This run uses the IHP SG13G2 PDK with a modified .lib file. The gates' delay, capacitance and power values were changed, so the results differ from those of the original IHP SG13G2. The other PDK files (.lef, .gds, wire RC) are unchanged.

**src/rtl/fpu_pkg.sv**
```systemverilog
`default_nettype none
// ============================================================================
// Module      : fpu_pkg
// Description : Shared FPU types: operand formats, one-hot op indices,
//               rounding-mode / sub-op encoding, exception flags and the
//               EMPTY/FULL pipeline-stage state used by the schedulers.
// Revision    : 1.0 - initial release
// ============================================================================
package fpu_pkg;

  typedef enum logic [1:0] {
    FP32 = 2'd0,
    FP64 = 2'd1,
    FP16 = 2'd2,
    BF16 = 2'd3
  } fp_format_e;

  // Storage width of one operand in the given format
  function automatic int flen_bits(input fp_format_e fmt);
    case (fmt)
      FP64:       return 64;
      FP16, BF16: return 16;
      default:    return 32;
    endcase
  endfunction

  // Index width for a requester count, never narrower than one bit
  function automatic int id_bits(input int n);
    return (n <= 2) ? 1 : $clog2(n);
  endfunction

  // One-hot operation vector bit positions
  localparam int FPU_OP_NUM     = 4;
  localparam int FPU_OP_FCMP    = 0;  // rm: RNE=LE, RTZ=LT, RDN=EQ
  localparam int FPU_OP_FMINMAX = 1;  // rm: RNE=MIN, RTZ=MAX
  localparam int FPU_OP_FCLASS  = 2;
  localparam int FPU_OP_FSGNJ   = 3;

  typedef enum logic [2:0] {
    RNE = 3'b000,
    RTZ = 3'b001,
    RDN = 3'b010,
    RUP = 3'b011,
    RMM = 3'b100,
    DYN = 3'b111
  } roundmode_e;

  typedef struct packed {
    logic nv;
    logic dz;
    logic of;
    logic uf;
    logic nx;
  } fflags_t;

  // Occupancy of a single-entry pipeline register
  typedef enum logic {
    STG_EMPTY = 1'b0,
    STG_FULL  = 1'b1
  } stage_e;

endpackage
`default_nettype wire

```
**src/rtl/fpu_utils_rr_arb.sv**
```systemverilog
`default_nettype none
// ============================================================================
// Module      : fpu_utils_rr_arb
// Description : Round-robin arbiter. Grants the first requester at or after
//               the pointer (wrapping), only while enabled; the pointer then
//               moves one past the winner.
// Revision    : 1.0 - initial release
// ============================================================================
module fpu_utils_rr_arb
  import fpu_pkg::*;
#(
  parameter  int N     = 2,
  localparam int IDX_W = id_bits(N)
) (
  input  logic             i_clk,
  input  logic             i_rst,
  input  logic [N-1:0]     i_req,
  input  logic             i_en,
  output logic [N-1:0]     o_gnt,
  output logic [IDX_W-1:0] o_gnt_idx
);

  logic [IDX_W-1:0] r_ptr;
  logic [IDX_W:0]   w_cand;
  logic             w_found;
  logic [IDX_W-1:0] w_idx;

  // Priority search starting at the pointer, wrapping past N-1 back to 0
  always_comb begin
    w_found = 1'b0;
    w_idx   = '0;
    w_cand  = '0;
    for (int k = 0; k < N; k++) begin
      w_cand = {1'b0, r_ptr} + (IDX_W+1)'(k);
      if (w_cand >= (IDX_W+1)'(N)) begin
        w_cand = w_cand - (IDX_W+1)'(N);
      end
      if (!w_found && i_req[w_cand[IDX_W-1:0]]) begin
        w_found = 1'b1;
        w_idx   = w_cand[IDX_W-1:0];
      end
    end
  end

  // One-hot grant, suppressed entirely when the consumer cannot take it
  always_comb begin
    o_gnt     = '0;
    o_gnt_idx = w_idx;
    if (w_found && i_en) begin
      o_gnt[w_idx] = 1'b1;
    end
  end

  // Pointer advances past the winner only on an actual grant
  always_ff @(posedge i_clk or posedge i_rst) begin
    if (i_rst) begin
      r_ptr <= '0;
    end else if (w_found && i_en) begin
      r_ptr <= (w_idx == IDX_W'(N-1)) ? '0 : w_idx + 1'b1;
    end
  end

endmodule
`default_nettype wire

```
**src/rtl/fpu_fcmp_sched.sv**
```systemverilog
`default_nettype none
// ============================================================================
// Module      : fpu_fcmp_sched
// Description : Shares one fpu_fcmp unit between NUM_REQ requesters. A
//               round-robin grant loads the issue register, which drives the
//               unit; its result is captured with the requester ID in the
//               response register. One op per cycle, lossless backpressure.
// Revision    : 1.0 - initial release
// ============================================================================
module fpu_fcmp_sched
  import fpu_pkg::*;
#(
  parameter  fp_format_e FP_FMT  = FP32,
  parameter  int         NUM_REQ = 2,
  localparam int         FLEN    = flen_bits(FP_FMT),
  localparam int         ID_W    = id_bits(NUM_REQ)
) (
  input  logic                                       i_clk,
  input  logic                                       i_rst,
  input  logic [NUM_REQ-1:0]                         i_req_valid,
  output logic [NUM_REQ-1:0]                         o_req_ready,
  input  logic [NUM_REQ-1:0][1:0][FLEN-1:0]          i_req_rs,
  input  logic [NUM_REQ-1:0][FPU_OP_NUM-1:0]         i_req_op,
  input  logic [NUM_REQ-1:0][$bits(roundmode_e)-1:0] i_req_rm,
  output logic                                       o_fcmp_valid,
  input  logic                                       i_fcmp_ready,
  output logic [2:0][FLEN-1:0]                       o_fcmp_rs,
  output logic [FPU_OP_NUM-1:0]                      o_fcmp_op,
  output roundmode_e                                 o_fcmp_rm,
  input  logic                                       i_fcmp_valid,
  input  logic [FLEN-1:0]                            i_fcmp_result,
  input  fflags_t                                    i_fcmp_fflags,
  output logic                                       o_fcmp_out_ready,
  output logic                                       o_rsp_valid,
  output logic [ID_W-1:0]                            o_rsp_id,
  output logic [FLEN-1:0]                            o_rsp_result,
  output fflags_t                                    o_rsp_fflags,
  input  logic                                       i_rsp_ready
);

  typedef logic [ID_W-1:0] sched_id_t;

  stage_e                r_iss_state, w_iss_next;
  stage_e                r_rsp_state, w_rsp_next;
  sched_id_t             r_iss_id;
  logic [FLEN-1:0]       r_iss_rs1, r_iss_rs2;
  logic [FPU_OP_NUM-1:0] r_iss_op;
  roundmode_e            r_iss_rm;
  sched_id_t             r_rsp_id;
  logic [FLEN-1:0]       r_rsp_result;
  fflags_t               r_rsp_fflags;

  logic                  w_iss_vld, w_rsp_vld;
  logic                  w_rsp_fire, w_rsp_free, w_iss_fire, w_iss_free;
  logic [NUM_REQ-1:0]    w_gnt;
  sched_id_t             w_gnt_idx;
  logic                  w_gnt_any;

  assign w_iss_vld  = (r_iss_state == STG_FULL);
  assign w_rsp_vld  = (r_rsp_state == STG_FULL);
  assign w_rsp_fire = w_rsp_vld & i_rsp_ready;
  assign w_rsp_free = ~w_rsp_vld | w_rsp_fire;
  // The unit hands over a result only when the response slot can absorb it
  assign w_iss_fire = w_iss_vld & i_fcmp_ready & i_fcmp_valid & w_rsp_free;
  assign w_iss_free = ~w_iss_vld | w_iss_fire;
  assign w_gnt_any  = |w_gnt;

  fpu_utils_rr_arb #(.N(NUM_REQ)) u_arb (
    .i_clk     (i_clk),
    .i_rst     (i_rst),
    .i_req     (i_req_valid),
    .i_en      (w_iss_free),
    .o_gnt     (w_gnt),
    .o_gnt_idx (w_gnt_idx)
  );

  // Stage occupancy registers
  always_ff @(posedge i_clk or posedge i_rst) begin
    if (i_rst) begin
      r_iss_state <= STG_EMPTY;
      r_rsp_state <= STG_EMPTY;
    end else begin
      r_iss_state <= w_iss_next;
      r_rsp_state <= w_rsp_next;
    end
  end

  // Next occupancy: a new load wins over a drain in the same cycle
  always_comb begin
    w_iss_next = r_iss_state;
    w_rsp_next = r_rsp_state;
    if (w_gnt_any) begin
      w_iss_next = STG_FULL;
    end else if (w_iss_fire) begin
      w_iss_next = STG_EMPTY;
    end
    if (w_iss_fire) begin
      w_rsp_next = STG_FULL;
    end else if (w_rsp_fire) begin
      w_rsp_next = STG_EMPTY;
    end
  end

  // Issue payload: captured from the granted requester, held until issued
  always_ff @(posedge i_clk or posedge i_rst) begin
    if (i_rst) begin
      r_iss_id  <= '0;
      r_iss_rs1 <= '0;
      r_iss_rs2 <= '0;
      r_iss_op  <= '0;
      r_iss_rm  <= RNE;
    end else if (w_gnt_any) begin
      r_iss_id  <= w_gnt_idx;
      r_iss_rs1 <= i_req_rs[w_gnt_idx][0];
      r_iss_rs2 <= i_req_rs[w_gnt_idx][1];
      r_iss_op  <= i_req_op[w_gnt_idx];
      r_iss_rm  <= roundmode_e'(i_req_rm[w_gnt_idx]);
    end
  end

  // Response payload: unit result tagged with the issuing requester
  always_ff @(posedge i_clk or posedge i_rst) begin
    if (i_rst) begin
      r_rsp_id     <= '0;
      r_rsp_result <= '0;
      r_rsp_fflags <= '0;
    end else if (w_iss_fire) begin
      r_rsp_id     <= r_iss_id;
      r_rsp_result <= i_fcmp_result;
      r_rsp_fflags <= i_fcmp_fflags;
    end
  end

  assign o_req_ready      = w_gnt;
  assign o_fcmp_valid     = w_iss_vld;
  assign o_fcmp_rs        = {{FLEN{1'b0}}, r_iss_rs2, r_iss_rs1};
  assign o_fcmp_op        = r_iss_op;
  assign o_fcmp_rm        = r_iss_rm;
  assign o_fcmp_out_ready = w_rsp_free;
  assign o_rsp_valid      = w_rsp_vld;
  assign o_rsp_id         = r_rsp_id;
  assign o_rsp_result     = r_rsp_result;
  assign o_rsp_fflags     = r_rsp_fflags;

endmodule
`default_nettype wire
```
**config.mk**
```make
export PLATFORM = ihp-sg13g2
export DESIGN_NAME = fpu_fcmp_sched
export DESIGN_NICKNAME = d
export VERILOG_FILES = /design/src/rtl/fpu_pkg.sv /design/src/rtl/fpu_utils_rr_arb.sv /design/src/rtl/fpu_fcmp_sched.sv
export SDC_FILE = /design/constraint.sdc
export NUM_CORES = 1
export LEC_CHECK = 0
export ABC_AREA = 1
export BUFFER_PORTS_ARGS = -buffer_cell sg13g2_buf_2
export CORE_ASPECT_RATIO = 0.9
export CORE_MARGIN = 35
export CORE_UTILIZATION = 40
export DETAILED_ROUTE_END_ITERATION = 10
export GPL_TIMING_DRIVEN = 0
export LIB_FILES = /design/modified/sg13g2_stdcell_typ_1p20V_25C.lib
export PLACE_DENSITY_LB_ADDON = 0.1
export SLEW_MARGIN = 20
export SYNTH_ARGS = -nofsm -noshare
export SYNTH_HDL_FRONTEND = slang
export SYNTH_HIERARCHICAL = 1
export SYNTH_SLANG_ARGS = --single-unit
```
**constraint.sdc**
```tcl
create_clock -name i_clk -period 3.4 [get_ports i_clk]
set_input_delay 0.34 -clock i_clk [delete_from_list [all_inputs] [get_ports i_clk]]
set_output_delay 0.34 -clock i_clk [all_outputs]
set_load 0.01 [all_outputs]
```
**ihp-sg13g2_excerpts/config.mk**
```make
# Some lines of ihp-sg13g2/config.mk
# A value set with ?= is a default, which the design's own settings replace.
export DONT_USE_CELLS += \
sg13g2_lgcp_1 \
sg13g2_sighold \
sg13g2_slgcp_1 \
sg13g2_dfrbp_2
export IO_PLACER_V ?= Metal2
export IO_PLACER_H ?= Metal3
export CORE_MARGIN ?= 17.5
export PLACE_DENSITY ?= 0.65
export MIN_ROUTING_LAYER    ?= Metal2
export MAX_ROUTING_LAYER    ?= Metal5
```
**ihp-sg13g2_excerpts/tech.lef**
```lef
# Some lines of ihp-sg13g2/lef/sg13g2_tech.lef
LAYER Metal1
  TYPE ROUTING ;
  DIRECTION HORIZONTAL ;
  PITCH 0.42 ;
  WIDTH 0.16 ;
END Metal1
LAYER Metal2
  TYPE ROUTING ;
  DIRECTION VERTICAL ;
  PITCH 0.48 ;
  WIDTH 0.20 ;
END Metal2
LAYER Metal3
  TYPE ROUTING ;
  DIRECTION HORIZONTAL ;
  PITCH 0.42 ;
  WIDTH 0.20 ;
END Metal3
LAYER Metal4
  TYPE ROUTING ;
  DIRECTION VERTICAL ;
  PITCH 0.48 ;
  WIDTH 0.20 ;
END Metal4
LAYER Metal5
  TYPE ROUTING ;
  DIRECTION HORIZONTAL ;
  PITCH 0.42 ;
  WIDTH 0.20 ;
END Metal5
# Some lines of ihp-sg13g2/lef/sg13g2_stdcell.lef
SITE CoreSite
  CLASS CORE ;
  SIZE 0.48 BY 3.78 ;
END CoreSite
```
**ihp-sg13g2_excerpts/setRC.tcl**
```tcl
# Some lines of ihp-sg13g2/setRC.tcl
# kohm/um and pF/um, for estimates until the routed wires are extracted.
set_layer_rc -layer Metal2 -resistance 2.53519E-03 -capacitance 1.69121E-04
set_layer_rc -layer Metal3 -resistance 1.54329E-03 -capacitance 1.82832E-04
set_layer_rc -layer Metal4 -resistance 6.31424E-04 -capacitance 1.66454E-04
set_layer_rc -layer Metal5 -resistance 6.84051E-04 -capacitance 8.57431E-05
set_wire_rc -signal -resistance 2.07259E-03 -capacitance 1.73072E-04
set_wire_rc -clock -resistance 2.48603E-03 -capacitance 1.44812E-04
```
**ihp-sg13g2_excerpts/modified/cells.lib**
```liberty
/* modified .lib: these are not the original PDK's values */
/* Excerpt of the modified library that the flow read. Cells: for some kinds of gate, the type with
   the most instances after synthesis (run 1). It also covers part of the worst setup path after
   layout (run 1). Some of that path's arcs have their delay table, with only the index points near
   the path's slews and loads. Where several tables fit an arc's edges, the slowest sets its delay;
   tables that set no delay on this path are left out. The other tables are samples, cut to their
   first index points. Other cells, attributes and tables are omitted. */
/* /design/modified/sg13g2_stdcell_typ_1p20V_25C.lib (modified) */
library (sg13g2_stdcell_typ_1p20V_25C) {
  delay_model : table_lookup;
  capacitive_load_unit (1,pf);
  leakage_power_unit : "1pW";
  time_unit : "1ns";
  voltage_unit : "1V";
  nom_voltage : 1.2;
  power_lut_template (POWER_7x7ds1) {
    variable_1 : input_transition_time;
    variable_2 : total_output_net_capacitance;
  }
  lu_table_template (TIMING_DELAY_7x7ds1) {
    variable_1 : input_net_transition;
    variable_2 : total_output_net_capacitance;
  }
  power_lut_template (passive_POWER_7x1ds1) {
    variable_1 : input_transition_time;
  }
  cell (sg13g2_a21oi_1) {
    area : 9.072;
    cell_leakage_power : 124.78;
    pin (Y) {
      direction : "output";
      function : "!((A1*A2)+B1)";
      internal_power () {
        related_pin : "B1";
        rise_power (POWER_7x7ds1) {
          index_1 ("0.0186, 0.0966");
          index_2 ("0.001, 0.0234, 0.039");
          values ( \
            "0.00218273, 0.00261823, 0.00257806", \
            "0.00212488, 0.00237601, 0.00242276" \
          );
        }
      }
    }
    pin (A1) {
      direction : "input";
      capacitance : 0.00283308;
    }
    pin (A2) {
      direction : "input";
      capacitance : 0.00286652;
    }
    pin (B1) {
      direction : "input";
      capacitance : 0.00270559;
    }
  }
  cell (sg13g2_a22oi_1) {
    area : 10.8486;
    pin (Y) {
      direction : "output";
      function : "!((A1*A2)+(B1*B2))";
      timing () {
        related_pin : "A2";
        timing_sense : negative_unate;
        timing_type : combinational;
        when : "(A1 * B1)";
        cell_fall (TIMING_DELAY_7x7ds1) {
          index_1 ("0.0966, 0.174, 0.3294, 0.6408");
          index_2 ("0.001, 0.0234");
          values ( \
            "0.0604997, 0.139127", \
            "0.0763141, 0.164275", \
            "0.0989119, 0.205863", \
            "0.130462, 0.271571" \
          );
        }
      }
    }
    pin (A1) {
      direction : "input";
      capacitance : 0.00291739;
    }
    pin (A2) {
      direction : "input";
      capacitance : 0.00290995;
    }
    pin (B1) {
      direction : "input";
      capacitance : 0.0028556;
    }
    pin (B2) {
      direction : "input";
      capacitance : 0.00283447;
    }
  }
  cell (sg13g2_and2_1) {
    area : 9.072;
    cell_leakage_power : 107.336;
    pin (X) {
      direction : "output";
      function : "(A*B)";
      timing () {
        related_pin : "B";
        timing_sense : positive_unate;
        timing_type : combinational;
        cell_fall (TIMING_DELAY_7x7ds1) {
          index_1 ("0.0186, 0.0966");
          index_2 ("0.001, 0.0234");
          values ( \
            "0.0694326, 0.1333", \
            "0.110023, 0.175169" \
          );
        }
      }
    }
    pin (A) {
      direction : "input";
      capacitance : 0.0029748;
    }
    pin (B) {
      direction : "input";
      capacitance : 0.00296726;
    }
  }
  cell (sg13g2_buf_1) {
    area : 7.2576;
    cell_leakage_power : 114.73;
    pin (X) {
      direction : "output";
      function : "A";
    }
    pin (A) {
      direction : "input";
      capacitance : 0.0026708;
    }
  }
  cell (sg13g2_buf_4) {
    area : 14.5152;
    pin (X) {
      direction : "output";
      function : "A";
      timing () {
        related_pin : "A";
        timing_sense : positive_unate;
        timing_type : combinational;
        cell_rise (TIMING_DELAY_7x7ds1) {
          index_1 ("0.0186, 0.0966");
          index_2 ("0.001, 0.0936");
          values ( \
            "0.0736972, 0.152331", \
            "0.117064, 0.196928" \
          );
        }
      }
    }
    pin (A) {
      direction : "input";
      capacitance : 0.00436854;
    }
  }
  cell (sg13g2_dfrbpq_1) {
    area : 48.9888;
    cell_leakage_power : 479.885;
    pin (Q) {
      direction : "output";
      function : "IQ";
      timing () {
        related_pin : "CLK";
        timing_sense : non_unate;
        timing_type : rising_edge;
        cell_rise (TIMING_DELAY_7x7ds1) {
          index_1 ("0.0186, 0.0966, 0.174");
          index_2 ("0.001, 0.0234");
          values ( \
            "0.137555, 0.194969", \
            "0.170617, 0.228538", \
            "0.193206, 0.25102" \
          );
        }
      }
    }
    pin (CLK) {
      direction : "input";
      capacitance : 0.00285277;
      internal_power () {
        rise_power (passive_POWER_7x1ds1) {
          index_1 ("0.0186, 0.0966");
          values ( \
            "0.00773276, 0.00746235" \
          );
        }
      }
    }
    pin (D) {
      direction : "input";
      capacitance : 0.00146221;
    }
    pin (RESET_B) {
      direction : "input";
      capacitance : 0.00523926;
    }
    ff (IQ,IQN) {
      clear : "RESET_B'";
      clocked_on : "CLK";
      next_state : "D";
    }
  }
  cell (sg13g2_inv_1) {
    area : 5.4432;
    cell_leakage_power : 42.8422;
    pin (Y) {
      direction : "output";
      function : "!(A)";
      timing () {
        related_pin : "A";
        timing_sense : negative_unate;
        timing_type : combinational;
        cell_rise (TIMING_DELAY_7x7ds1) {
          index_1 ("0.0186, 0.0966, 0.174");
          index_2 ("0.001, 0.0234, 0.039");
          values ( \
            "0.0141896, 0.0585789, 0.0884145", \
            "0.027485, 0.0878915, 0.118916", \
            "0.0341269, 0.111111, 0.145754" \
          );
        }
      }
      internal_power () {
        related_pin : "A";
        rise_power (POWER_7x7ds1) {
          index_1 ("0.0186, 0.0966, 0.174");
          index_2 ("0.001, 0.0234");
          values ( \
            "0.00116914, 0.00150345", \
            "0.0011688, 0.00131735", \
            "0.00131008, 0.00127447" \
          );
        }
      }
    }
    pin (A) {
      direction : "input";
      capacitance : 0.00283878;
    }
  }
  cell (sg13g2_nand2_1) {
    area : 7.2576;
    cell_leakage_power : 77.1833;
    pin (Y) {
      direction : "output";
      function : "!(A*B)";
      timing () {
        related_pin : "A";
        timing_sense : negative_unate;
        timing_type : combinational;
        cell_fall (TIMING_DELAY_7x7ds1) {
          index_1 ("0.0186, 0.0966, 0.174");
          index_2 ("0.001, 0.0234, 0.039");
          values ( \
            "0.0370836, 0.152695, 0.231096", \
            "0.0651054, 0.203687, 0.283118", \
            "0.0809004, 0.247474, 0.332334" \
          );
        }
      }
    }
    pin (A) {
      direction : "input";
      capacitance : 0.00352083;
    }
    pin (B) {
      direction : "input";
      capacitance : 0.00363331;
    }
  }
  cell (sg13g2_nor2_2) {
    area : 10.8864;
    cell_leakage_power : 199.033;
    pin (Y) {
      direction : "output";
      function : "!(A+B)";
      timing () {
        related_pin : "A";
        timing_sense : negative_unate;
        timing_type : combinational;
        cell_rise (TIMING_DELAY_7x7ds1) {
          index_1 ("0.0186, 0.0966");
          index_2 ("0.001, 0.0234, 0.039");
          values ( \
            "0.051213, 0.138064, 0.197028", \
            "0.0815465, 0.177967, 0.237966" \
          );
        }
      }
    }
    pin (A) {
      direction : "input";
      capacitance : 0.00562922;
    }
    pin (B) {
      direction : "input";
      capacitance : 0.00543619;
    }
  }
  cell (sg13g2_o21ai_1) {
    area : 9.072;
    cell_leakage_power : 81.0496;
    pin (Y) {
      direction : "output";
      function : "!((A1+A2)*B1)";
      timing () {
        related_pin : "A1";
        timing_sense : negative_unate;
        timing_type : combinational;
        cell_rise (TIMING_DELAY_7x7ds1) {
          index_1 ("0.0186, 0.0966");
          index_2 ("0.001, 0.0234, 0.039");
          values ( \
            "0.0521364, 0.174429, 0.258168", \
            "0.0743717, 0.199705, 0.283664" \
          );
        }
      }
    }
    pin (A1) {
      direction : "input";
      capacitance : 0.00401214;
    }
    pin (A2) {
      direction : "input";
      capacitance : 0.00397531;
    }
    pin (B1) {
      direction : "input";
      capacitance : 0.00381946;
    }
  }
  cell (sg13g2_or2_1) {
    area : 9.072;
    cell_leakage_power : 79.2775;
    pin (X) {
      direction : "output";
      function : "(A+B)";
      timing () {
        related_pin : "A";
        timing_sense : positive_unate;
        timing_type : combinational;
        cell_rise (TIMING_DELAY_7x7ds1) {
          index_1 ("0.0186, 0.0966");
          index_2 ("0.001, 0.0234");
          values ( \
            "0.038893, 0.0844153", \
            "0.064536, 0.110419" \
          );
        }
      }
    }
    pin (A) {
      direction : "input";
      capacitance : 0.00283906;
    }
    pin (B) {
      direction : "input";
      capacitance : 0.00264169;
    }
  }
  cell (sg13g2_tielo) {
    area : 7.2576;
    cell_leakage_power : 40.4936;
    pin (L_LO) {
      direction : "output";
      function : "0";
    }
  }
}
```
Results with the modified .lib:
Yosys cells after proc, flatten, opt, wreduce, memory -nomap -nowiden
Cells that the tools add are included.
{ "op_classes": {"n_lt_le_gt_ge": 6, "n_addsub": 4, "bitwise": 8, "mux": 24, "reduce_logical": 7} }
{ "op_table": {"columns": ["cell", "n"], "rows": [
  ["two-way mux 64 bit", 2],
  ["two-way mux 1 bit", 16],
  ["two-way mux 4 bit", 2],
  ["less-than comparator 1 x 2 -> 1 bit (second input constant)", 3],
  ["two-way mux 3 bit", 2],
  ["bitwise AND 1 bit", 4],
  ["nonzero test 2 bit", 2],
  ["logical AND 1 bit", 3],
  ["adder 1 x 1 -> 2 bit (second input constant)", 1],
  [">= comparator 1 x 2 -> 1 bit (second input constant)", 1],
  [">= comparator 2 bit (second input constant)", 1],
  ["two-way mux 2 bit", 1],
  ["inverter 1 bit", 2],
  ["bitwise OR 1 bit", 2],
  ["OR reduction 2 bit", 1],
  ["subtractor 1 bit (second input constant)", 2],
  ["adder 1 bit (second input constant)", 1],
  ["demux 1 bit (select 1 bit)", 1],
  [">= comparator 1 bit (second input constant)", 1],
  ["logical NOT 1 bit", 1]
]} }
{ "word_totals": {"input_bits": 186, "regBits": 113, "elab_cells": 64} }

Depth between registers and ports, before layout
Gate-level depths: netlist (run 1).
{ "depth": {"word_depth": 15, "depth_mapped": 14, "mapped_depth_nobuf": 12} }

By module
The synthesis (run 1) kept the hierarchy.
{ "by_module_without_submodules": {"columns": ["mod", "cells_each", "area_per_inst_um2", "n_inst"], "rows": [
  ["fpu_fcmp_sched", 606, 9532.0, 1],
  ["fpu_utils_rr_arb", 16, 177.8, 1]
]} }

Worst setup path after synthesis (run 1)
No wires, ideal clock.
{ "synth_path": {"path_kind": "input to register", "startpoint": "input port i_fcmp_ready", "endpoint": "register r_iss_op[0], in the netlist o_fcmp_op[0]", "path_slack_ns": 2.046, "required_time_ns": 3.291, "stages": 12, "t_arrival_ns": 1.245, "path_cell_list": "inv_1 > or3_1 > or2_1 > nand2_1 > inv_1 > a21oi_2 > and2_1 > nor2_2 > buf_4 > buf_8 > buf_2 > a22oi_1"} }
{ "synth_between": {"elab_chain_cells": 7} }
{ "synth_lines": {"columns": ["item", "line_no", "source"], "rows": [
  ["start, declared", "fpu_fcmp_sched.sv:26", "input logic i_fcmp_ready,"],
  ["bitwise AND 1 bit (3 in a row)", "fpu_fcmp_sched.sv:64", "assign w_iss_fire = w_iss_vld & i_fcmp_ready & i_fcmp_valid & w_rsp_free;"],
  ["bitwise OR 1 bit", "fpu_fcmp_sched.sv:65", "assign w_iss_free = ~w_iss_vld | w_iss_fire;"],
  ["net w_iss_free", "fpu_fcmp_sched.sv:54", "logic w_rsp_fire, w_rsp_free, w_iss_fire, w_iss_free;"],
  ["logical AND 1 bit", "fpu_utils_rr_arb.sv:49", "if (w_found && i_en) begin"],
  ["two-way mux 2 bit", "fpu_utils_rr_arb.sv:49", null],
  ["net o_req_ready[0]", "fpu_fcmp_sched.sv:21", "output logic [NUM_REQ-1:0] o_req_ready,"],
  ["OR reduction 2 bit", "fpu_fcmp_sched.sv:66", "assign w_gnt_any = |w_gnt;"],
  ["end signal, assigned", "fpu_fcmp_sched.sv:116", "r_iss_op <= i_req_op[w_gnt_idx];"],
  ["end, declared", "fpu_fcmp_sched.sv:47", "logic [FPU_OP_NUM-1:0] r_iss_op;"]
]} }
The timed path passes the listed nets, and every way through them passes these cells.
A chain may end at the register's enable or synchronous reset.

Final worst setup path (run 1)
{ "layout_path": {"startpoint": "register r_rsp_state, in the netlist o_rsp_valid", "endpoint": "register r_iss_rs2[3]"} }
{ "layout_between": {"elab_chain_cells": 7, "word_cells_on_any_way": 8, "cone_classes": "mux: 1; bitwise: 5; reduce/logical: 2"} }
{ "layout_lines": {"columns": ["item", "line_no", "source"], "rows": [
  ["start, declared", "fpu_fcmp_sched.sv:44", "stage_e r_rsp_state, w_rsp_next;"],
  ["start signal, assigned", "fpu_fcmp_sched.sv:84", "r_rsp_state <= w_rsp_next;"],
  ["bitwise AND 1 bit / inverter 1 bit (equally long branches)", "fpu_fcmp_sched.sv:61, fpu_fcmp_sched.sv:62", null],
  ["bitwise OR 1 bit *", "fpu_fcmp_sched.sv:62", "assign w_rsp_free = ~w_rsp_vld | w_rsp_fire;"],
  ["bitwise AND 1 bit *", "fpu_fcmp_sched.sv:64", null],
  ["bitwise OR 1 bit *", "fpu_fcmp_sched.sv:65", null],
  ["net w_iss_free", "fpu_fcmp_sched.sv:54", null],
  ["logical AND 1 bit *", "fpu_utils_rr_arb.sv:49", null],
  ["two-way mux 2 bit *", "fpu_utils_rr_arb.sv:49", null],
  ["OR reduction 2 bit *", "fpu_fcmp_sched.sv:66", null],
  ["end signal, assigned", "fpu_fcmp_sched.sv:115", "r_iss_rs2 <= i_req_rs[w_gnt_idx][1];"],
  ["end, declared", "fpu_fcmp_sched.sv:46", "logic [FLEN-1:0] r_iss_rs1, r_iss_rs2;"]
]} }
The timed path passes the listed nets; every way through them passes the cells marked *.

Use of the excerpt's cells after synthesis (run 1)
{ "synth_cells_by_type": {"columns": ["lib_cell", "n", "area_um2"], "rows": [
  ["a21oi_1", 150, 1360.8],
  ["inv_1", 123, 669.5],
  ["dfrbpq_1", 113, 5535.7],
  ["nand2_1", 75, 544.3],
  ["a22oi_1", 71, 770.3],
  ["buf_1", 52, 377.4],
  ["buf_4", 3, 43.5],
  ["nor2_2", 2, 21.8],
  ["or2_1", 2, 18.1],
  ["and2_1", 1, 9.1],
  ["o21ai_1", 1, 9.1],
  ["tielo", 1, 7.3],
  ["types not in the excerpt (7)", 28, 342.9],
  ["total", 622, 9709.8]
]} }

Slew, load and delay along the final worst setup path (run 1)
With extracted wires. A load is pins plus wire; the timer also models wire resistance, so a delay can differ from the table's value at that load.
{ "layout_launch": {"path_kind": "register to register", "launch_clock_arrival_ns": 0.4028} }
{ "layout_arcs": {"columns": ["lib_cell", "pins", "edges", "wire_delay_in_ns", "in_slew_ns", "fanout", "load_pF", "cell_delay_ns"], "rows": [
  ["dfrbpq_1", "CLK -> Q", "rise -> rise", 0.0000, 0.0247, 2, 0.0136, 0.1725],
  ["nand2_2", "B -> Y", "rise -> fall", 0.0001, 0.0563, 5, 0.0219, 0.1147],
  ["inv_1", "A -> Y", "fall -> rise", 0.0003, 0.0944, 2, 0.0108, 0.0533],
  ["or2_1", "A -> X", "rise -> rise", 0.0001, 0.0437, 2, 0.0081, 0.0616],
  ["nand2_1", "A -> Y", "rise -> fall", 0.0001, 0.0295, 3, 0.0122, 0.1002],
  ["inv_1", "A -> Y", "fall -> rise", 0.0000, 0.1015, 1, 0.0059, 0.0414],
  ["a21oi_2", "B1 -> Y", "rise -> fall", 0.0000, 0.0319, 2, 0.0090, 0.0258],
  ["and2_1", "B -> X", "fall -> fall", 0.0001, 0.0350, 2, 0.0117, 0.1086],
  ["nor2_2", "A -> Y", "fall -> rise", 0.0001, 0.0517, 1, 0.0050, 0.0803],
  ["buf_4", "A -> X", "rise -> rise", 0.0000, 0.0529, 3, 0.0190, 0.1081],
  ["buf_1", "A -> X", "rise -> rise", 0.0002, 0.0379, 8, 0.0536, 0.2154],
  ["buf_8", "A -> X", "rise -> rise", 0.0018, 0.2316, 3, 0.0236, 0.1464],
  ["buf_1", "A -> X", "rise -> rise", 0.0001, 0.0362, 8, 0.0582, 0.2280],
  ["buf_2", "A -> X", "rise -> rise", 0.0020, 0.2511, 3, 0.0169, 0.1674],
  ["buf_1", "A -> X", "rise -> rise", 0.0001, 0.0543, 8, 0.0427, 0.1919],
  ["a22oi_1", "A2 -> Y", "rise -> fall", 0.0004, 0.1858, 1, 0.0052, 0.0947]
]} }
{ "layout_capture": {"t_arrival_ns": 2.3186, "required_time_ns": 3.6910, "path_slack_ns": 1.3724} }

Results with the modified .lib:
==> summary.txt, run 1 <==
Status
  • Status: finished, violations left
  • Failing checks: fanout limit

Setup path
  • Reg-to-Reg Start: o_rsp_valid
  • CP Launch Type: flip-flop
  • Crit Path Max Fanout: 8
  • CP top delay family: buffers and inverters
  • FF-to-FF End: r_iss_rs2[3]
  • CP Class: flip-flop to flip-flop
  • CP max stage delay: 0.23 ns
  • CP most frequent cell: buf_1
  • Critical Path RT: 3.69 ns
  • Worst path buffer plus inverter count: 8
  • Reg2reg path depth: 15
  • Critical path arrival: 2.32 ns
  • Critical Path Slowest Stage Cell: buf_1
  • Critical-path cell list: nand2_2, inv_1, or2_1, nand2_1, inv_1, a21oi_2, and2_1, nor2_2, buf_4, buf_1, buf_8, buf_1, buf_2, buf_1, a22oi_1
  • Reg2Reg Setup Slack: 1.37 ns
  • Crit. End Element: flip-flop

Power
  • Sequential fraction of design power: 0.387
  • Internal power: 3500 µW
  • Clk pwr share: 0.310
  • PD cells: 361 nW/µm²
  • Net switching power: 1820 µW
  • Combinational power share: 0.303
  • P_leak: 0.528 µW
  • Max VDD drop: 0.00824 V
  • Sw frac: 0.342

Job
  • Max-cap violations: 0

Hold path
  • Hold path cells: 3
  • Hold crit path type: input pin to flip-flop
  • Min-Delay Endpoint: o_rsp_result[31]
  • Hold_sp: i_fcmp_result[31]

Finish
  • N_diodes: 0
  • Fraction of layout cells with a size suffix above 1: 0.366
  • Area Growth Syn to Fin: 51.8%
  • Fin nets: 1252
  • Filler cells: 1303
  • Footprint of the multi-input gates: 2790 µm²
  • Register Area: 5540 µm²
  • Core Util, Final: 0.625

Routing
  • DRT iter0 DRCs: 365
  • Highest Signal Layer: Metal5
  • First-pass DRT Iterations: 4
  • Final WL: 36000 µm
  • Vias/cell: 5.26
  • Routed wl Metal4: 595 µm
  • WL per Instance: 33.3 µm
  • WL Metal2: 18700 µm
  • Metal3 WL: 16700 µm
  • Vias: 5678
  • Post-route ant nets: 0
  • DRC viols: 0

Floorplan
  • Die width: 234 µm
  • Die Ht: 218 µm
  • Tap Cells: 0
  • Total core area: 23600 µm²
  • # rows: 38
  • Starting density of the core: 0.412
  • I/O pin total: 332
  • DIE AREA: 51000 µm²

Global routing
  • Number of global-route vias before repair: 6091
  • GR Overflow Total: 0
  • Gr usage total: 0.0902
  • First-pass GRT wire length: 49800 µm
  • Largest net degree at the start of global routing: 17
  • Initial antenna violation count: 0

Clock tree
  • Root Driver: buf_8
  • Worst-skew pair later-pin latency: 0.40 ns
  • Max Buffers Root-to-Sink: 3
  • Setup bufs post-CTS: 0
  • H-tree levels: 5
  • # hold bufs at CTS: 0
  • CTS Sinks: 113
  • CTS clk-pin slew, worst paths: 0.02 ns
  • Gates resized, CTS repair: 0
  • Total CTS buffers: 49
  • CTS tree: done

Yosys
  • Top-area cell type share of the netlist area: 0.570
  • Top-count cell post-synth: a21oi_1
  • Synth Instances: 622
  • Synth top cells by count: a21oi_1, inv_1, dfrbpq_1, nand2_1, a22oi_1
  • Top FF cell, synth: dfrbpq_1
  • Sequential area share after synthesis: 0.570
  • Netlist cell types: 19
  • Post-Syn Area: 9710 µm²
  • FF+latch count, synth: 113
  • Syn Area/Cell: 15.6 µm²
  • Synth area leaders: dfrbpq_1, a21oi_1, a22oi_1
  • Cell taking the most area after synthesis: dfrbpq_1
  • Ys Warns: 4

Timing
  • Final Cycle Share: 0.596
  • Unrepaired setup endpoints after global routing: no
  • Peak Freq: 493 MHz
  • Endpoints failing hold: 0
  • Slew HR: 0.895
  • Setup TNS: 0 ns
  • Final Max Tran Viols: 0
  • Tmin final: 2.03 ns
  • Worst-margin pin slew: 0.263 ns
  • Setup violators final: 0
  • Max-fanout violation count: 1
  • Clock Skew: 0.00470 ns

Placement
  • Routability cong.: 0.605
  • Hpwl dp: 30000 µm
  • I/O Buffers: 299
[power groups by stage]
stage	registers [µW]	logic, µW	clock network [µW]
after floorplan	2160	653	0
after global placement	2060	1560	0
after detailed placement	2060	1630	0
after CTS	2070	1630	1670
after global routing	2110	1810	1740
final	2060	1610	1650
[state kept, by name, summed over array words and instances, names as in the netlist]
signal / flops
o_rsp_result: 32
o_fcmp_rm: 3
r_iss_rs2: 32
o_fcmp_op: 4
r_iss_id: 1
o_rsp_fflags: 5
o_rsp_id: 1
u_arb/r_ptr: 1
o_rsp_valid: 1
o_fcmp_valid: 1
r_iss_rs1: 32
[kinds of logic after synthesis]
kind of cell / Yosys count / share of synthesized area
flops: 113 / 0.570
compound gates: 224 / 0.223
other cells: 1 / 0.000747
buf+inv: 202 / 0.142
simple gates: 82 / 0.0635
[layer usage]
| metal | vias to the layer above | global-route usage |
|---|---|---|
| Metal4 | 2 | 0 |
| Metal1 | 2969 | - |
| Metal5 | - | 0 |
| Metal3 | 70 | 0.153 |
| Metal2 | 2637 | 0.213 |
[how the worst max path moves through the flow]
stage,depth (start not counted),startpoint,endpoint
2_1_floorplan,1,i_rst,o_fcmp_op[0]
3_3_place_gp,2,i_rst,r_iss_rs1[17]
3_5_place_dp,17,i_rsp_ready,r_iss_rs2[2]
4_1_cts,15,o_rsp_valid,r_iss_rs2[3]
5_1_grt,15,o_rsp_valid,r_iss_rs2[3]
6_report,15,o_rsp_valid,r_iss_rs2[3]
[per-stage QoR]
stage | std cells | area (µm²) | hold WS (ns) | power [µW] | setup WS [ns]
6_report | 1079 | 14700 | 0.0749 | 5330 | 1.37
5_1_grt | 1079 | 14700 | 0.0497 | 5660 | 1.15
4_1_cts | 1079 | 14700 | 0.0476 | 5360 | 1.31
3_5_place_dp | 1015 | 13100 | 0.228 | 3690 | 1.10
3_3_place_gp | 952 | 12700 | 0.225 | 3620 | 0.876
2_1_floorplan | 653 | 9940 | 0.221 | 2820 | 1.53
[worst reg2reg max path: stages (launching register included)]
cell and delay (ns):
dfrbpq_1 0.17, nand2_2 0.11, inv_1 0.05, or2_1 0.06, nand2_1 0.10, inv_1 0.04, a21oi_2 0.03, and2_1 0.11
nor2_2 0.08, buf_4 0.11, buf_1 0.22, buf_8 0.15, buf_1 0.23, buf_2 0.17, buf_1 0.19, a22oi_1 0.10
[placed cells by master, fill, tap and decap left out]
cell type / instances
or2_1: 2
dfrbpq_1: 113
buf_1: 115
and2_1: 1
tielo: 32
buf_2: 329
or3_1: 1
nand2_1: 75
a21oi_1: 150
inv_4: 2
inv_2: 2
inv_1: 123
buf_16: 16
nor2_2: 2
o21ai_1: 1
a22oi_1: 71
buf_4: 3
a21oi_2: 2
nand2_2: 1
buf_8: 38
[layout make-up]
cell class,instances,area share
flip-flops and latches,113,0.375
repair buffers,362,0.215
multi-input cells,306,0.189
clock buffers,64,0.111
inverters,127,0.0479
plain buffers,75,0.0458
tie cells,32,0.0157
(Power assumes the default switching activity.)
==> inputs of run 2 (changes only) <==
--- a/config.mk
+++ b/config.mk
@@ -5,7 +5,7 @@
 export SDC_FILE = /design/constraint.sdc
 export NUM_CORES = 1
 export LEC_CHECK = 0
-export ABC_AREA = 1
+export ABC_AREA = 0
 export BUFFER_PORTS_ARGS = -buffer_cell sg13g2_buf_2
 export CORE_ASPECT_RATIO = 0.9
 export CORE_MARGIN = 35
==> constraint.sdc (replaced) <==
create_clock -name i_clk -period 2.1 [get_ports i_clk]
set_input_delay 0.21 -clock i_clk [delete_from_list [all_inputs] [get_ports i_clk]]
set_output_delay 0.21 -clock i_clk [all_outputs]
set_load 0.01 [all_outputs]
Results with the modified .lib:
==> summary.txt, run 2 <==
Yosys
  • Top-area cell type share of the netlist area: 0.578
  • FF+latch count, synth: 113
  • Top FF cell, synth: dfrbpq_1
  • Ys Warns: 4
  • Synth Instances: 524
  • Syn Area/Cell: 18.3 µm²
  • Synth area leaders: dfrbpq_1, mux2_1, o21ai_1
  • Synth top cells by count: dfrbpq_1, nand2_1, o21ai_1, a21oi_1, nor2b_1
  • Sequential area share after synthesis: 0.578
  • Netlist cell types: 20
  • Top-count cell post-synth: dfrbpq_1
  • Cell taking the most area after synthesis: dfrbpq_1
  • Post-Syn Area: 9580 µm²

Hold path
  • Hold_sp: i_req_rs[79]
  • Hold path cells: 3
  • Min-Delay Endpoint: r_iss_rs1[15]
  • Hold crit path type: input pin to flip-flop

Timing
  • Final WS setup: 0.156 ns
  • Final Max Tran Viols: 0
  • Setup violators final: 0
  • Endpoints failing hold: 0
  • Final Cycle Share: 0.926
  • Max-fanout violation count: 1
  • Clock Skew: 0.00354 ns
  • Slew HR: 0.889
  • Worst-margin pin slew: 0.278 ns
  • Final hold slack: 0.0110 ns
  • Tmin final: 1.94 ns
  • Peak Freq: 514 MHz

Floorplan
  • Total core area: 23400 µm²
  • DIE AREA: 50600 µm²
  • Die width: 233 µm
  • I/O pin total: 332
  • Starting density of the core: 0.410
  • Die Ht: 217 µm
  • # rows: 38
  • Tap Cells: 0

Setup path
  • Reg2Reg Setup Slack: 0.16 ns
  • Critical Path Slowest Stage Cell: dfrbpq_1
  • CP most frequent cell: buf_2
  • FF-to-FF End: o_fcmp_op[2]
  • Critical Path RT: 2.39 ns
  • Critical-path cell list: nand3_1, nor2b_2, buf_8, buf_16, nand2b_1, nand2_2, nor2_2, nor2_1, buf_2, buf_4, buf_8, buf_4, buf_2, buf_2, o21ai_1
  • Reg2reg path depth: 15
  • CP Class: flip-flop to flip-flop
  • Crit. End Element: flip-flop
  • Reg-to-Reg Start: o_fcmp_valid
  • CP Launch Type: flip-flop
  • Critical path arrival: 2.24 ns
  • Crit Path Max Fanout: 8
  • CP max stage delay: 0.19 ns

Routing
  • DRC viols: 0
  • WL per Instance: 34.5 µm
  • Vias: 5654
  • Post-route ant nets: 0
  • First-pass DRT Iterations: 4
  • Vias/cell: 5.24
  • DRT iter0 DRCs: 328
  • Final WL: 37200 µm

Global routing
  • First-pass GRT wire length: 50700 µm
  • GR Overflow Total: 0
  • Gr usage total: 0.0929
  • Initial antenna violation count: 0
  • Largest net degree at the start of global routing: 17
  • Number of global-route vias before repair: 5840

Finish
  • Core Util, Final: 0.698
  • Fin nets: 1251
  • Fin cells: 1078
  • N_diodes: 0
  • Area Growth Syn to Fin: 70.3%
  • Fraction of layout cells with a size suffix above 1: 0.376
  • Most frequent cells in the layout: buf_2, dfrbpq_1, dlygate4sd3_1, buf_1
  • Design area: 16300 µm²
  • Commonest non-fill, non-tap cell in the layout: buf_2

Job
  • Max-cap violations: 0

Placement
  • DP Cell Count: 907
  • Hpwl dp: 28900 µm
  • Routability cong.: 0.619
  • I/O Buffers: 299
  • Area after DPL: 12900 µm²
  • Dpl ws: -0.500 ns

Clock tree
  • Root Driver: buf_8
  • H-tree levels: 5
  • CTS tree: done
  • Total CTS buffers: 49
  • Max Buffers Root-to-Sink: 3
  • Worst-skew pair later-pin latency: 0.41 ns
  • CTS clk-pin slew, worst paths: 0.02 ns
  • CTS Sinks: 113

Status
  • Failing checks: fanout limit
  • Status: finished, violations left

Power
  • Max VDD drop: 0.00574 V
  • P_leak: 0.508 µW
  • PD cells: 530 nW/µm²
## run 2: cell types whose count changed after synthesis, moves of 3 or more
cell / before / now
a21oi_1: 150 / 71
a22oi_1: 71 / 1
buf_1: 52 / 39
buf_16: 0 / 4
buf_2: 15 / 24
buf_4: 3 / 0
buf_8: 5 / 2
inv_1: 123 / 4
mux2_1: 0 / 39
nor2b_1: 0 / 71
o21ai_1: 1 / 72
## run 2: critical path: cells and delay by family (launching register included)
family	cells	cell delay, ns
AO/OA/AOI/OAI	1	0.10
buffers and inverters	8	0.83
flip-flops	1	0.19
AND/OR/NAND/NOR	6	0.68
## run 2: area by class of cell
| class | instances | area, µm² |
|---|---|---|
| Timing Repair Buffer | 459 | 4860 |
| Inverter | 4 | 21.8 |
| Multi-Input combinational cell | 337 | 3300 |
| Sequential cell | 113 | 5540 |
| Fill cell | 1078 | 7060 |
| Tie cell | 32 | 232 |
| Buffer | 69 | 729 |
| Clock buffer | 64 | 1640 |
## run 2: logic make-up (layout without fill, tap and decap cells)
group	count (synthesis)	in the layout	synth area share
other cells	1	32	0.000757
simple gates	154	154	0.133
compound gates	144	144	0.136
flops	113	113	0.578
mux	39	39	0.0738
buf+inv	73	596	0.0784
## run 2: through the flow
step / total power [µW] / TNS (ns)
floorplan: 4510 / 0
CTS: 8640 / 0
global route: 9110 / -0.000620
finish: 8640 / 0
detailed placement: 5840 / -26.81
global placement: 5700 / -19.79
## run 2: worst max path at each step
stage / startpoint / endpoint / slack, ns / cells after the start
final: o_fcmp_valid / o_fcmp_op[2] / 0.16 / 15
after global routing: o_fcmp_valid / o_fcmp_op[2] / -0.0006 / 15
after CTS: o_fcmp_valid / r_iss_rs2[24] / 0.02 / 15
after detailed placement: i_rsp_ready / r_iss_rs2[27] / -0.50 / 16
after global placement: i_rst / r_iss_rs2[4] / -0.19 / 2
after floorplan: i_rst / o_fcmp_op[0] / 0.36 / 1
## run 2: repair_timing
item	CTS	global route
hold endpoints to repair	98	5
hold buffers	98	5
resized for setup	11	6
endpoints found under the setup margin	62	48
setup buffers	1	2
pin swaps	1	1
## run 2: power by group
part | switching, µW | internal (µW)
clock network | 974 | 1700
registers | 369 | 3020
logic | 1550 | 1020
total | 2890 | 5750
## run 2: metal layers
metal,global-route usage,vias to the layer above,wire length (µm)
Metal5,0,-,5
Metal4,0.00175,2,1220
Metal3,0.142,143,15600
Metal2,0.238,2632,20400
Metal1,-,2877,-
==> inputs of run 3 (changes only) <==
--- a/config.mk
+++ b/config.mk
@@ -7,9 +7,11 @@
 export LEC_CHECK = 0
 export ABC_AREA = 0
 export BUFFER_PORTS_ARGS = -buffer_cell sg13g2_buf_2
+export CELL_PAD_IN_SITES_DETAIL_PLACEMENT = 0
+export CELL_PAD_IN_SITES_GLOBAL_PLACEMENT = 1
 export CORE_ASPECT_RATIO = 0.9
 export CORE_MARGIN = 35
-export CORE_UTILIZATION = 40
+export CORE_UTILIZATION = 35
 export DETAILED_ROUTE_END_ITERATION = 10
 export GPL_TIMING_DRIVEN = 0
 export LIB_FILES = /design/modified/sg13g2_stdcell_typ_1p20V_25C.lib
Results with the modified .lib:
==> summary.txt, run 3 (same netlist as run 2, synthesis figures left out) <==
Status
  • Status: finished, violations left
  • Failing checks: fanout limit

Routing
  • Post-route ant nets: 0
  • DRC viols: 0
  • Vias: 5390
  • WL per Instance: 33.8 µm
  • First-pass DRT Iterations: 4
  • DRT iter0 DRCs: 264
  • Final WL: 36400 µm
  • Vias/cell: 5.01

Setup path
  • Critical-path cell list: nand3_1, nor2b_2, buf_8, buf_16, nand2b_1, nand2_2, nor2_2, nor2_1, buf_2, buf_4, buf_8, buf_4, buf_2, buf_2, o21ai_1
  • Crit Path Max Fanout: 8
  • Reg2Reg Setup Slack: 0.16 ns
  • Crit. End Element: flip-flop
  • Reg2reg path depth: 15
  • Critical Path Slowest Stage Cell: dfrbpq_1
  • CP top delay family: buffers and inverters
  • CP Class: flip-flop to flip-flop
  • Critical path arrival: 2.23 ns
  • CP Launch Type: flip-flop
  • CP most frequent cell: buf_2
  • Reg-to-Reg Start: o_fcmp_valid
  • CP max stage delay: 0.20 ns
  • FF-to-FF End: r_iss_rs1[18]
  • Worst path buffer plus inverter count: 8
  • Critical Path RT: 2.40 ns

Finish
  • Register Area: 5540 µm²
  • Filler cells: 1346
  • Fraction of layout cells with a size suffix above 1: 0.376
  • Design area: 16300 µm²
  • Most frequent cells in the layout: buf_2, dfrbpq_1, dlygate4sd3_1, buf_1
  • Commonest non-fill, non-tap cell in the layout: buf_2
  • Footprint of the multi-input gates: 3300 µm²
  • Area Growth Syn to Fin: 69.9%
  • N_diodes: 0
  • Fin nets: 1249

Timing
  • Endpoints failing hold: 0
  • Final Max Tran Viols: 0
  • Tmin final: 1.94 ns
  • Final Cycle Share: 0.922
  • Unrepaired setup endpoints after global routing: no
  • Clock Skew: 0.00547 ns
  • Peak Freq: 516 MHz
  • Max-fanout violation count: 1
  • Worst-margin pin slew: 0.275 ns
  • Slew HR: 0.890
  • Setup violators final: 0
  • Final WS setup: 0.163 ns

Hold path
  • Hold crit path type: input pin to flip-flop
  • Min-Delay Endpoint: o_rsp_fflags[4]
  • Hold path cells: 2
  • Hold_sp: i_fcmp_fflags[4]

Power
  • Total Power: 8590 µW
  • Max VDD drop: 0.0304 V
  • Net switching power: 2850 µW
  • Combinational power share: 0.298
  • Clk pwr share: 0.309
  • PD cells: 528 nW/µm²
  • Sw frac: 0.331
  • Sequential fraction of design power: 0.393
  • Internal power: 5750 µW
  • P_leak: 0.636 µW

Clock tree
  • Total CTS buffers: 49
  • H-tree levels: 5
  • CTS clk-pin slew, worst paths: 0.02 ns
  • Max Buffers Root-to-Sink: 3
  • CTS tree: done
  • Root Driver: buf_8
  • Worst-skew pair later-pin latency: 0.41 ns
  • CTS Sinks: 113

Global routing
  • Initial antenna violation count: 0
  • Gr usage total: 0.0850
  • GR Overflow Total: 0
  • Number of global-route vias before repair: 5998
  • First-pass GRT wire length: 50400 µm
  • Largest net degree at the start of global routing: 17

Placement
  • Hpwl dp: 29700 µm
  • I/O Buffers: 299
  • Area after DPL: 12900 µm²
  • Dpl ws: -0.534 ns
  • Routability cong.: 0.629

Floorplan
  • Die Ht: 227 µm
  • Tap Cells: 0
  • # rows: 40
  • Die width: 244 µm
  • Starting density of the core: 0.364
  • I/O pin total: 332
  • DIE AREA: 55500 µm²
  • Total core area: 26300 µm²

Job
  • Max-cap violations: 0
run 3: power by group through the flow:
stage | Sequential [µW] | Combinational, µW | Clock (µW)
floorplan | 3530 | 981 | 0
global placement | 3360 | 2370 | 0
detailed placement | 3380 | 2480 | 0
CTS | 3380 | 2600 | 2690
global route | 3450 | 2860 | 2810
finish | 3380 | 2560 | 2660
run 3: worst reg2reg max path, stage by stage (launching register included):
cell	delay [ns]
dfrbpq_1	0.20
nand3_1	0.16
nor2b_2	0.12
buf_8	0.11
buf_16	0.07
nand2b_1	0.12
nand2_2	0.11
nor2_2	0.12
nor2_1	0.08
buf_2	0.09
buf_4	0.11
buf_8	0.10
buf_4	0.11
buf_2	0.10
buf_2	0.14
o21ai_1	0.08
run 3: layer usage:
metal   GRT usage  part of all wire  routed length (µm)  up-vias
Metal1          -                 -                   -     2879
Metal2      0.206              0.54               19800     2460
Metal3      0.139              0.45               16300       51
Metal4    0.00100            0.0079                 288        0
Metal5          0                 0                   0        -
run 3: area by class of cell:
type / count / area share
Buffer: 69 / 0.0448
Clock buffer: 64 / 0.101
Inverter: 4 / 0.00134
Multi-Input combinational cell: 337 / 0.202
Sequential cell: 113 / 0.340
Tie cell: 32 / 0.0143
Timing Repair Buffer: 457 / 0.296
run 3: what timing repair did:
item / in CTS / in global routing
pin swaps: 1 / 1
gates resized for setup: 13 / 4
hold buffers: 101 / 0
endpoints found under the setup margin: 71 / 48
setup buffers: 1 / 2
hold endpoints to repair: 101 / 0
run 3: worst max path at each step:
stage                      start       endpoint  slack (ns)  depth (start not counted)
finish              o_fcmp_valid  r_iss_rs1[18]        0.16                         15
global route        o_fcmp_valid  r_iss_rs2[30]       0.003                         15
floorplan                  i_rst   o_fcmp_op[0]        0.36                          1
detailed placement   i_rsp_ready  r_iss_rs2[25]       -0.53                         16
CTS                 o_fcmp_valid  r_iss_rs2[11]        0.05                         15
global placement           i_rst  r_iss_rs1[27]       -0.21                          2
run 3: metrics by stage:
stage	util	setup TNS, ns	instances	hold WS (ns)
after floorplan	-	0	555	0.233
after global placement	0.475	-20.40	854	0.242
after detailed placement	0.490	-28.41	907	0.253
after CTS	0.616	0	1073	0.000901
after global routing	0.618	0	1076	0.00273
final	0.618	0	1076	0.0201
